**src/rtl/lane_deserializer.sv**
```systemverilog
// lane_deserializer: per-lane receive deserializer.
// Hunts for the COM symbol at any bit offset, confirms alignment with a run
// of consecutive COMs, then packs the non-COM bytes that follow into 32-bit
// words (first byte in [31:24]). Once locked, only reset leaves LOCKED.
module lane_deserializer #(
    parameter logic [7:0] COM        = 8'hBC,
    parameter int         LOCK_COUNT = 4
) (
    input  logic        clk,
    input  logic        reset,
    input  logic        serial_in,
    output logic        active,
    output logic        valid_out,
    output logic [31:0] lane_out
);

    typedef enum logic [1:0] {
        HUNT   = 2'd0,
        SYNC   = 2'd1,
        LOCKED = 2'd2
    } state_t;

    localparam logic [3:0] LOCK_TARGET = 4'(LOCK_COUNT);

    state_t      state;
    state_t      state_next;

    logic [7:0]  shift_reg;
    logic [2:0]  bit_cnt;
    logic [3:0]  com_count;
    logic [1:0]  byte_cnt;
    logic [23:0] word_buf;

    logic [7:0]  candidate;
    logic        is_com;
    logic        at_boundary;
    logic [3:0]  com_count_inc;
    logic        store_byte;
    logic        word_done;
    logic        active_next;

    // Byte completed by the current bit, and where we are within a byte.
    assign candidate     = {shift_reg[6:0], serial_in};
    assign is_com        = (candidate == COM);
    assign at_boundary   = (bit_cnt == 3'd7);
    assign com_count_inc = com_count + 4'd1;

    // State register.
    always_ff @(posedge clk or posedge reset) begin
        if (reset) begin
            state <= HUNT;
        end else begin
            state <= state_next;
        end
    end

    // Next-state logic: hunt for COM, confirm the COM run, then stay locked.
    always_comb begin
        state_next = state;
        case (state)
            HUNT: begin
                if (is_com) begin
                    state_next = (LOCK_TARGET == 4'd1) ? LOCKED : SYNC;
                end
            end
            SYNC: begin
                if (at_boundary) begin
                    if (!is_com) begin
                        state_next = HUNT;
                    end else if (com_count_inc == LOCK_TARGET) begin
                        state_next = LOCKED;
                    end
                end
            end
            LOCKED: begin
                state_next = LOCKED;
            end
            default: begin
                state_next = HUNT;
            end
        endcase
    end

    // Output decode: which byte boundaries store data and which finish a word.
    always_comb begin
        store_byte  = 1'b0;
        word_done   = 1'b0;
        active_next = (state_next == LOCKED);
        if (state == LOCKED && at_boundary && !is_com) begin
            store_byte = 1'b1;
            word_done  = (byte_cnt == 2'd3);
        end
    end

    // Alignment bookkeeping: shift register, bit counter and COM run counter.
    always_ff @(posedge clk or posedge reset) begin
        if (reset) begin
            shift_reg <= 8'd0;
            bit_cnt   <= 3'd0;
            com_count <= 4'd0;
        end else begin
            shift_reg <= candidate;
            case (state)
                HUNT: begin
                    bit_cnt   <= 3'd0;
                    com_count <= is_com ? 4'd1 : 4'd0;
                end
                SYNC: begin
                    bit_cnt <= bit_cnt + 3'd1;
                    if (at_boundary) begin
                        com_count <= is_com ? com_count_inc : 4'd0;
                    end
                end
                default: begin
                    bit_cnt <= bit_cnt + 3'd1;
                end
            endcase
        end
    end

    // Word assembly: the first three bytes wait in word_buf, the fourth completes the word.
    always_ff @(posedge clk or posedge reset) begin
        if (reset) begin
            byte_cnt  <= 2'd0;
            word_buf  <= 24'd0;
            lane_out  <= 32'd0;
            valid_out <= 1'b0;
            active    <= 1'b0;
        end else begin
            active    <= active_next;
            valid_out <= word_done;
            if (store_byte) begin
                byte_cnt <= byte_cnt + 2'd1;
                case (byte_cnt)
                    2'd0:    word_buf[23:16] <= candidate;
                    2'd1:    word_buf[15:8]  <= candidate;
                    2'd2:    word_buf[7:0]   <= candidate;
                    default: lane_out        <= {word_buf, candidate};
                endcase
            end
        end
    end

endmodule

```
**config.mk**
```make
export PLATFORM = ihp-sg13g2
export DESIGN_NAME = lane_deserializer
export DESIGN_NICKNAME = d
export VERILOG_FILES = /design/src/rtl/lane_deserializer.sv
export SDC_FILE = /design/constraint.sdc
export NUM_CORES = 1
export LEC_CHECK = 0
export ABC_AREA = 1
export ABC_CLOCK_PERIOD_IN_PS = 2200
export BUFFER_PORTS_ARGS = -buffer_cell sg13g2_buf_2
export CAP_MARGIN = 10
export CORE_ASPECT_RATIO = 0.5
export CORE_MARGIN = 22
export CORE_UTILIZATION = 48
export CTS_BUF_LIST = sg13g2_buf_2 sg13g2_buf_4 sg13g2_buf_8
export DETAILED_ROUTE_END_ITERATION = 12
export PLACE_DENSITY = 0.78
export SLEW_MARGIN = 20
export SYNTH_ARGS = -nofsm -noshare
export SYNTH_HDL_FRONTEND = slang
export SYNTH_SLANG_ARGS = --single-unit
export TNS_END_PERCENT = 50
```
**constraint.sdc**
```tcl
create_clock -name clk -period 2.2 [get_ports clk]
set_input_delay 0.11 -clock clk [delete_from_list [all_inputs] [get_ports clk]]
set_output_delay 0.11 -clock clk [all_outputs]
set_load 0.05 [all_outputs]
```
**Word level (Yosys, flattened, before mapping)**

Cells that the tools add are included.

- Bits in registers: 76
- Input port bits: 3
- Output and inout port bits: 34
- Logic and storage cells: 49

- Add/subtract/negate cells: 3
- Equal/unequal tests: 10
- Mux-type cells: 12
- Bitwise operators: 1
- Reductions and logical operators: 12

Operators with widths:

| operator | count |
|---|---|
| AND reduction 2 bit | 5 |
| equality test 2 bit (second input constant) | 4 |
| equality test 8 bit (second input constant) | 1 |
| two-way mux 2 bit | 4 |
| two-way mux 4 bit | 2 |
| case mux 4 bit (2 select lines) | 1 |
| case mux 2 bit (3 select lines) | 1 |
| adder 4 x 1 -> 4 bit (second input constant) | 1 |
| equality test 2 x 1 -> 1 bit (second input constant) | 2 |
| equality test 4 x 3 -> 1 bit (second input constant) | 1 |
| zero test 2 bit | 2 |
| adder 3 x 1 -> 3 bit (second input constant) | 1 |
| equality test 3 bit (second input constant) | 1 |
| two-way mux 1 bit | 3 |
| two-way mux 3 bit | 1 |
| OR reduction 3 bit | 1 |
| adder 2 x 1 -> 2 bit (second input constant) | 1 |
| logical AND 1 bit | 2 |
| inequality test 2 bit (second input constant) | 1 |
| nonzero test 2 bit | 1 |
| zero test 1 bit | 1 |
| inverter 1 bit | 1 |

**Logic depth before layout (Yosys ltp)**

Gate-level depths: netlist of the first run.

- Word-level depth: 7
- Mapped depth: 9
- Gate-level depth less buffers: 7

**Worst setup path after synthesis of the first run**

Ideal clock, no wire load.

- Path kind: flip-flop to flip-flop
- Start point: reg active (netlist name)
- End point: reg lane_out[19]
- Library setup time: 119 ps
- Data arrival time: 974 ps
- Required time: 2081 ps
- Path slack: 1107 ps
- Cell stages (with the launch flop): 7
- Path buffers: 3
- Clock period less this slack: 1093 ps
- Path through: dfrbpq_1 > nor2b_1 > buf_2 > buf_2 > buf_2 > nand4_1 > nand2_1

RTL lines:

| item | RTL line | source |
|---|---|---|
| end signal, assigned | 138 | `default: lane_out <= {word_buf, candidate};` |
| end, declared | 14 | `output logic [31:0] lane_out` |

==> impl_metrics.py, run 1 <==
metrics = {
    "synth": {
        "postSynthNetCount": 344,
        "synth_top_cell_area_share": 0.6185,
        "yosys_register_bits": 75,
        "yosysMostFrequentCell": "nand2_1",
        "synth-compound-area-share": 0.01619,
        "yosysTopAreaCell": "dfrbpq_1",
        "synth-xor-area-share": 0.004887,
        "synth.yosys.warnings": 1,
        "mappedNetlistArea_mm2": 0.005940,
        "yosys.area_share.simple": 0.3064,
        "ys.flop_type": "dfrbpq_1",
        "synth_comb_area_leader": "simple AND/OR/NAND/NOR gates",
        "post_synth.cell_area_avg_um2": 17.42,
        "netlist_top_cells_count": "nand2_1, dfrbpq_1, nand4_1, buf_1, nor2_1",
        "synthCells": 341,
        "synthMuxAreaShare": 0,
        "synthDistinctLibCells": 20,
        "synth.yosys.seq_area_share": 0.6185,
        "synth.top_cells.by_area": "dfrbpq_1, nand2_1, nand4_1",
    },
    "final_layout": {
        "sequential_cell_area_mm2": 0.003674,
        "antenna-diode-count": 0,
        "layout-area-overhead-vs-synth_pct": 13.56,
        "fillerInstances": 611,
        "finalNetCount": 415,
        "final_layout_size_suffix_gt1_frac": 0.1422,
        "largest_register_ffs": 32,
        "multi_input_area_mm2": 0.001945,
    },
    "timing": {
        "rsz0062_at_grt": "no",
        "totalNegativeSetupSlack_ps": 0,
        "post-route-min-period_ps": 1538,
        "fmaxAchievable_mhz": 650.0,
        "fin_skew_ps": 3.280,
        "post-route-period-util": 0.6993,
        "final-max-slew-violation-count": 0,
        "timing.slew.headroom": 0.8100,
        "tightest_slew_ps": 476.5,
        "final_report_hold_violation_count": 0,
        "drv_fanout": 1,
        "finalSetupViolations": 0,
    },
    "worst_setup_path": {
        "critPathKind": "reg -> reg",
        "critPathTopFamily": "buffers and inverters",
        "worst_path_max_delay_cell": "nor2b_1",
        "delay_of_the_slowest_cell_on_the_worst_path_ps": 240,
        "endpoint_kind": "register",
        "critical_path.most_common_cell": "buf_1",
        "cp_data_required_time_ps": 2300,
        "worst-path-buf-inv": 4,
        "arrival_ps": 1640,
        "critical_path.cell_chain": "nor2b_1 > buf_1 > buf_1 > buf_1 > buf_1 > nand4_1 > nand2_1",
        "startpoint_type": "register",
        "critical_path.max_fanout": 8,
    },
    "clock_tree": {
        "cts-root-buf": "buf_8",
        "cts.sinks": 75,
        "holdBufCountCts": 0,
        "max-clock-path-buffers": 2,
        "postCtsSetupRepairBufs": 0,
        "clkLatencyLatePin_ps": 220,
        "tritoncts.num_buffers": 17,
        "htree_num_levels": 4,
        "clkSlewWorstSetupHoldPaths_ps": 30,
        "cts_resized": 0,
        "tritoncts": "done",
    },
    "global_routing": {
        "grt_max_degree": 17,
        "grt_pass1_wl_mm": 17.26,
        "overflow": 0,
        "globalRouteTotalUtil": 0.06036,
        "antenna_found_initial": 0,
        "global_route.usage.metal4": 0.0007073,
        "top_usage_layer": "Metal2",
        "metal3_use_gr": 0.09362,
        "global_route.usage.metal2": 0.1530,
        "number_of_global_route_vias_before_repair": 2658,
    },
    "run": {
        "max_cap_viol_count": 0,
    },
    "detailed_routing": {
        "first_iter_violations": 153,
        "num_vias": 2673,
        "postRouteAntennaNets": 0,
        "route.layer.metal2.wl_mm": 5.712,
        "post_drt_wl_per_cell_um": 26.24,
        "vias_per_cell": 6.441,
        "routed-wl-metal3_mm": 4.740,
        "final_routed_wirelength_mm": 10.89,
        "drc": 0,
        "routed_length_on_metal4_um": 438,
        "drt-pass1-iter-count": 4,
    },
    "floorplanning": {
        "fp.coreArea_mm2": 0.01187,
        "dieHeight_um": 122.7,
        "die_w_um": 201.3,
        "die_footprint_mm2": 0.02470,
        "io-pin-count": 37,
        "placement_rows": 20,
        "tapCellCount": 0,
        "initial_core_util": 0.5006,
    },
    "outcome": {
        "run_status": "finished, violations left",
        "violations_in_the_final_reports": "max-fanout violations",
    },
    "place": {
        "portBuffers": 36,
        "gp_congestion": 0.4771,
        "place.detailed.hpwl_mm": 8.183,
    },
    "pwr": {
        "leakagePower_uw": 0.3594,
        "total_power_divided_by_cell_area_mw_per_mm2": 418.4,
        "ir_worst_vdd_mv": 7.058,
        "total_power_uw": 2822,
    },
    "min_path": {
        "holdCritPathClass": "in -> reg",
    },
}
stage by stage:
step                      worst slack (ps)  cells    util  cell area [um2]  hold WS [ps]
after global routing                 543.6    415  0.5685             6746         26.31
after global placement               795.9    393  0.5324             6318         256.9
final                                661.6    415  0.5685             6746         34.24
after detailed placement             691.7    393  0.5324             6318         261.9
after floorplan                      577.7    341       -             5940         142.2
after CTS                            678.7    415  0.5685             6746         26.12
cell families (layout without fill, tap and decap cells):
group,after synthesis,count (layout)
simple gates,216,216
compound gates,10,10
buf+inv,38,112
xor+xnor,2,2
flops,75,75
final timing paths:
| check | cells after the start | slack (ps) | start | endpoint |
|---|---|---|---|---|
| setup / recovery | 7 | 660 | active | lane_out[11] |
| hold reg to reg | 1 | 290 | bit_cnt[0] | bit_cnt[0] |
| min in group asynchronous | 2 | 210 | reset | lane_out[28] |
| max in group asynchronous | 5 | 1310 | reset | lane_out[19] |
| hold / removal | 1 | 30 | serial_in | shift_reg[0] |
| setup reg to reg | 7 | 660 | active | lane_out[11] |
layout make-up:
class                   instances  area share
inverters                      13     0.01103
multi-input cells             228      0.2883
flip-flops and latches         75      0.5446
repair buffers                 77     0.09252
clock inverters                 5    0.004034
clock buffers                  17     0.05944
power breakdown:
part / internal (uW) / total [uW] / switching [uW]
sequential: 1850 / 1860 / 11.3
combinational: 9.98 / 39.6 / 29.6
clock: 568 / 918 / 350
total: 2430 / 2820 / 391
layer usage:
layer	vias up	share of wire
Metal5	-	0
Metal4	0	0.040
Metal3	80	0.44
Metal2	1244	0.52
Metal1	1349	-
worst register-to-register path, stage delays in order (launching register included):
cell and delay [ps]:
dfrbpq_1 210, nor2b_1 240, buf_1 210, buf_1 180
buf_1 160, buf_1 190, nand4_1 170, nand2_1 60
layout by cell type (no fill, tap or decap):
| cell | count |
|---|---|
| nor3_1 | 2 |
| dfrbpq_1 | 75 |
| xnor2_1 | 2 |
| buf_1 | 41 |
| nand3_1 | 4 |
| nand2b_1 | 2 |
| nand2_2 | 2 |
| inv_2 | 2 |
| nand4_1 | 60 |
| a21oi_1 | 6 |
| a21oi_2 | 1 |
| nor2b_1 | 5 |
| buf_2 | 36 |
| nand2_1 | 128 |
| o21ai_1 | 3 |
| nor2_1 | 12 |
| nor2_2 | 1 |
| inv_1 | 16 |
| buf_8 | 17 |
Power figures use the tool's default switching activity.
==> run 2, diff against run 1 <==
ABC_AREA = 0   (was 1)
ABC_CLOCK_PERIOD_IN_PS = 1400   (was 2200)
PLACE_DENSITY = 0.81   (was 0.78)
clock period = 1.4 ns   (was 2.2 ns; I/O delays follow)
==> run 2 against run 1 <==
Critical path type unchanged; cell area down 5.1%; highest routed layer is now Metal5; clock power rose by 56%; setup slack got worse by 610 ps; sequential power increased by 57%; critical path depth fell by 1; the run still ends with max-fanout violations unresolved; flip-flop and latch count stayed put; sequential share of layout area increased by 2.9 points; synthesized cell count shrank 40%; combinational power increased by 95%; register-to-register slack lost 610 ps.
==> impl_metrics.py, run 2 <==
metrics = {
    "clock_tree": {
        "tritoncts": "done",
        "clkSlewWorstSetupHoldPaths_ps": 30,
        "clkLatencyLatePin_ps": 220,
        "cts-root-buf": "buf_8",
        "htree_num_levels": 4,
        "max-clock-path-buffers": 2,
        "tritoncts.num_buffers": 17,
        "cts.sinks": 75,
    },
    "timing": {
        "rsz0062_at_grt": "yes",
        "tightest_slew_ps": 307.7,
        "final.hold.worst_slack_ps": 103.2,
        "timing.slew.headroom": 0.8773,
        "final_report_hold_violation_count": 0,
        "post-route-min-period_ps": 1352,
        "final-max-slew-violation-count": 0,
        "drv_fanout": 1,
        "fmaxAchievable_mhz": 739.6,
        "totalNegativeSetupSlack_ps": 0,
        "fin_skew_ps": 2.662,
        "post-route-period-util": 0.9657,
        "finalSetupViolations": 0,
    },
    "detailed_routing": {
        "first_iter_violations": 64,
        "vias_per_cell": 6.321,
        "drc": 0,
        "drt-pass1-iter-count": 4,
        "post_drt_wl_per_cell_um": 29.22,
        "postRouteAntennaNets": 0,
        "num_vias": 1833,
        "final_routed_wirelength_mm": 8.473,
    },
    "synth": {
        "postSynthNetCount": 208,
        "synthCells": 205,
        "synth_top_cell_area_share": 0.6732,
        "post_synth.cell_area_avg_um2": 26.62,
        "synth.yosys.seq_area_share": 0.6732,
        "synth.top_cells.by_area": "dfrbpq_1, mux2_1, nand4_1",
        "ys.flop_type": "dfrbpq_1",
        "mappedNetlistArea_mm2": 0.005458,
        "yosysTopAreaCell": "dfrbpq_1",
        "yosysMostFrequentCell": "dfrbpq_1",
        "synthDistinctLibCells": 30,
        "yosys_register_bits": 75,
        "netlist_top_cells_count": "dfrbpq_1, mux2_1, nor2_1, nand2_1, nand4_1",
        "synth.yosys.warnings": 1,
    },
    "worst_setup_path": {
        "critPathKind": "reg -> reg",
        "critical_path.max_fanout": 6,
        "critical_path.cell_chain": "and3_1 > buf_1 > nand3_1 > or3_1 > buf_8 > mux2_1",
        "startpoint_type": "register",
        "regToRegEndpoint": "word_buf[14]",
        "cp_data_required_time_ps": 1500,
        "delay_of_the_slowest_cell_on_the_worst_path_ps": 280,
        "worst_path_max_delay_cell": "or3_1",
        "arrival_ps": 1460,
        "endpoint_kind": "register",
        "timing.rr.start": "bit_cnt[0]",
        "cp-startpoint": "bit_cnt[0]",
        "critical_path.endpoint": "word_buf[14]",
        "worst_r2r_path_depth": 6,
        "regToRegSetupSlack_ps": 50,
    },
    "global_routing": {
        "overflow": 0,
        "number_of_global_route_vias_before_repair": 2007,
        "grt_max_degree": 17,
        "globalRouteTotalUtil": 0.05168,
        "antenna_found_initial": 0,
        "grt_pass1_wl_mm": 13.54,
    },
    "place": {
        "gp_congestion": 0.4903,
        "dpl_cell_area_mm2": 0.005928,
        "place.detailed.hpwl_mm": 6.389,
        "portBuffers": 36,
    },
    "pwr": {
        "total_power_uw": 4429,
        "ir_worst_vdd_mv": 5.046,
        "leakagePower_uw": 0.3245,
        "total_power_divided_by_cell_area_mw_per_mm2": 691.9,
    },
    "final_layout": {
        "layout-area-overhead-vs-synth_pct": 17.29,
        "final_common_cell": "dfrbpq_1",
        "finalNetCount": 290,
        "final_layout_size_suffix_gt1_frac": 0.2345,
        "final_area_mm2": 0.006401,
        "largest_register_ffs": 32,
        "mostFrequentLayoutCells": "dfrbpq_1, mux2_1, buf_2, buf_1, buf_8",
        "antenna-diode-count": 0,
    },
    "floorplanning": {
        "placement_rows": 19,
        "die_w_um": 194.8,
        "io-pin-count": 37,
        "fp.coreArea_mm2": 0.01082,
        "tapCellCount": 0,
        "initial_core_util": 0.5042,
        "die_footprint_mm2": 0.02326,
        "dieHeight_um": 119.4,
    },
    "run": {
        "max_cap_viol_count": 0,
    },
    "min_path": {
        "holdCritPathClass": "in -> async",
    },
    "outcome": {
        "run_status": "finished, violations left",
        "violations_in_the_final_reports": "max-fanout violations",
    },
}
run 2: cell count changes in the layout (fill, tap and decap cells not counted), moves of 5 or more:
| cell | previous run | this run |
|---|---|---|
| mux2_1 | 0 | 56 |
| inv_1 | 16 | 6 |
| buf_1 | 41 | 26 |
| a21oi_1 | 6 | 1 |
| nand2_1 | 128 | 8 |
| buf_2 | 36 | 43 |
| nand4_1 | 60 | 8 |
run 2: timing repair:
action,in CTS,in global routing
setup endpoints to repair,0,34
endpoints found under the hold margin,1,0
hold buffers,1,0
gates resized for setup,0,6
setup buffers,0,1
run 2: worst min-delay path by stage:
stage,endpoint,slack (ps),cells past startpoint
finish,lane_out[17],100,2
global route,lane_out[18],100,2
CTS,lane_out[18],100,2
detailed placement,shift_reg[0],220,1
global placement,shift_reg[0],210,1
floorplan,shift_reg[0],100,0
run 2: per-stage QoR:
stage                     utilization  worst slack [ps]  cells
final                          0.5914             47.97    290
after global routing           0.5914           -0.5430    290
after CTS                      0.5887             16.18    289
after detailed placement       0.5476             71.54    266
after global placement         0.5476             139.5    266
after floorplan                     -             154.2    205
run 2: logic make-up after synthesis:
family          Yosys count  share of synthesized area
compound gates            7                    0.01296
xor+xnor                  3                   0.007979
simple gates             51                    0.09043
flops                    75                     0.6732
buf+inv                  13                    0.02926
mux                      56                     0.1862
run 2: cell type report:
cell class                 count  area (um2)
timing repair buffer          74       662.3
clock inverter                 5       27.22
fill                         514        4424
clock buffer                  17       401.0
multi-input combinational    117        1624
inverter                       2       12.70
sequential                    75        3674
run 2: layer usage:
layer / routed length, um / global-route usage
Metal5: 8 / 0
Metal3: 3420 / 0.07651
Metal4: 180 / 0.0005929
Metal2: 4864 / 0.1383
run 2: where the power goes:
part	total [uW]	internal (uW)	switching, uW
sequential	2920	2910	12.6
clock	1430	892	541
combinational	77.3	23.7	53.6
total	4430	3820	607
run 2: worst max-delay path, delay by kind of cell (launching register included):
| family | cells | cell delay, ps |
|---|---|---|
| DFF | 1 | 230 |
| buffers and inverters | 2 | 280 |
| muxes | 1 | 130 |
| and+or+nand+nor | 3 | 590 |
==> run 3, diff against run 2 <==
MAX_ROUTING_LAYER = Metal4   (was unset)
==> run 3 against run 2 <==
Flip-flop and latch count unchanged; clock power about the same; the run still ends with max-fanout violations unresolved; critical path type unchanged; via count down 1.4%; critical path depth unchanged; largest power group unchanged; total power about the same; critical endpoint unchanged; global-route usage up 2.1 points; sequential power about the same; cell area unchanged.
==> impl_metrics.py, run 3 (synthesis gave the netlist of run 2 again) <==
metrics = {
    "run": {
        "max_cap_viol_count": 0,
    },
    "pwr": {
        "total_power_divided_by_cell_area_mw_per_mm2": 692.1,
        "power.net_switching_uw": 608.4,
        "total_power_uw": 4430,
        "power.combinational.fraction": 0.017,
        "internal_power_uw": 3821,
        "ir_worst_vdd_mv": 5.091,
        "pwr-share-seq": 0.659,
        "power_frac_clock": 0.324,
        "leakagePower_uw": 0.3245,
        "p_sw_frac": 0.1373,
    },
    "detailed_routing": {
        "routed-wl-metal3_mm": 3.416,
        "first_iter_violations": 49,
        "postRouteAntennaNets": 0,
        "drc": 0,
        "routed_length_on_metal4_um": 98,
        "post_drt_wl_per_cell_um": 29.20,
        "num_vias": 1807,
        "drt-pass1-iter-count": 4,
        "route.layer.metal2.wl_mm": 4.954,
        "final_routed_wirelength_mm": 8.469,
        "vias_per_cell": 6.231,
    },
    "outcome": {
        "run_status": "finished, violations left",
        "violations_in_the_final_reports": "max-fanout violations",
    },
    "global_routing": {
        "grt_max_degree": 17,
        "globalRouteTotalUtil": 0.07237,
        "antenna_found_initial": 0,
        "number_of_global_route_vias_before_repair": 2023,
        "grt_pass1_wl_mm": 13.58,
        "overflow": 0,
    },
    "timing": {
        "finalSetupViolations": 0,
        "tightest_slew_ps": 297.9,
        "post-route-min-period_ps": 1354,
        "final-max-slew-violation-count": 0,
        "timing.slew.headroom": 0.8812,
        "fin_skew_ps": 3.379,
        "drv_fanout": 1,
        "fmaxAchievable_mhz": 738.3,
        "rsz0062_at_grt": "yes",
        "final_report_hold_violation_count": 0,
        "post-route-period-util": 0.9675,
        "worst_slack_ps": 45.53,
    },
    "place": {
        "portBuffers": 36,
        "gp_congestion": 0.6044,
        "dpl_cell_area_mm2": 0.005928,
        "place_worst_setup_slack_ps": 71.54,
        "place.detailed.hpwl_mm": 6.389,
    },
    "floorplanning": {
        "tapCellCount": 0,
        "die_footprint_mm2": 0.02326,
        "fp.coreArea_mm2": 0.01082,
        "initial_core_util": 0.5042,
        "placement_rows": 19,
        "dieHeight_um": 119.4,
        "io-pin-count": 37,
        "die_w_um": 194.8,
    },
    "worst_setup_path": {
        "timing.rr.start": "bit_cnt[0]",
        "regToRegEndpoint": "word_buf[14]",
        "startpoint_type": "register",
        "regToRegSetupSlack_ps": 50,
        "worst_r2r_path_depth": 6,
        "critical_path.max_fanout": 6,
        "endpoint_kind": "register",
        "cp_data_required_time_ps": 1510,
        "arrival_ps": 1460,
        "critPathKind": "reg -> reg",
    },
    "clock_tree": {
        "tritoncts": "done",
        "clkLatencyLatePin_ps": 220,
        "max-clock-path-buffers": 2,
        "htree_num_levels": 4,
        "clkSlewWorstSetupHoldPaths_ps": 30,
        "cts.sinks": 75,
        "tritoncts.num_buffers": 17,
        "cts-root-buf": "buf_8",
    },
    "final_layout": {
        "fillerInstances": 514,
        "largest_register_ffs": 32,
        "antenna-diode-count": 0,
        "final_core_util": 0.5914,
        "mostFrequentLayoutCells": "dfrbpq_1, mux2_1, buf_2, buf_1, buf_8",
        "final_layout_size_suffix_gt1_frac": 0.2345,
        "layout-area-overhead-vs-synth_pct": 17.29,
        "final_common_cell": "dfrbpq_1",
        "finalNetCount": 290,
        "final_area_mm2": 0.006401,
    },
    "min_path": {
        "holdCritPathClass": "in -> async",
    },
}
[run 3: worst max-delay path by stage]
stage               slack, ps            to  depth (start not counted)        from
finish                     50  word_buf[14]                          6  bit_cnt[0]
global route             -0.4  lane_out[11]                          9   serial_in
CTS                        20  lane_out[11]                          9   serial_in
detailed placement         70  word_buf[14]                          6  bit_cnt[0]
global placement          140  lane_out[15]                          7  bit_cnt[0]
floorplan                 150  word_buf[16]                          4      active
[run 3: stage by stage]
step	hold WS [ps]	TNS [ps]	cells
after floorplan	102.2	0	205
after global placement	214.0	0	266
after detailed placement	220.3	0	266
after CTS	97.37	0	289
after global routing	102.1	-0.3875	290
final	103.5	0	290
[run 3: per-layer routing]
metal	part of all wire	GRT usage	vias to the layer above
Metal5	0	-	-
Metal4	0.012	0.001383	0
Metal3	0.40	0.07651	31
Metal2	0.58	0.1377	821
Metal1	-	-	955
[run 3: power by group through the flow]
stage,sequential [uW],combinational (uW),clock [uW]
floorplan,2940,40.3,0
CTS,2920,78.3,1460
detailed placement,2940,76.6,0
finish,2920,77.3,1430
global placement,2940,73.0,0
global route,2920,86.7,1530
[run 3: timing repair]
action	CTS	global route
resized for setup	0	6
hold endpoints to repair	1	0
endpoints found under the setup margin	0	34
hold buffers	1	0
setup buffers	0	1
[run 3: critical path, cell delays in order (launching register included)]
cell and delay (ps):
dfrbpq_1 220, and3_1 160, buf_1 150, nand3_1 150, or3_1 280, buf_8 130, mux2_1 130
[run 3: area by class of cell]
cell class              instances  area, um2  share of cell area
clock buffers                  17      401.0             0.06264
clock inverters                 5      27.22            0.004252
inverters                       2      12.70            0.001984
multi-input cells             117       1624              0.2537
flip-flops and latches         75       3674              0.5740
repair buffers                 74      662.3              0.1035
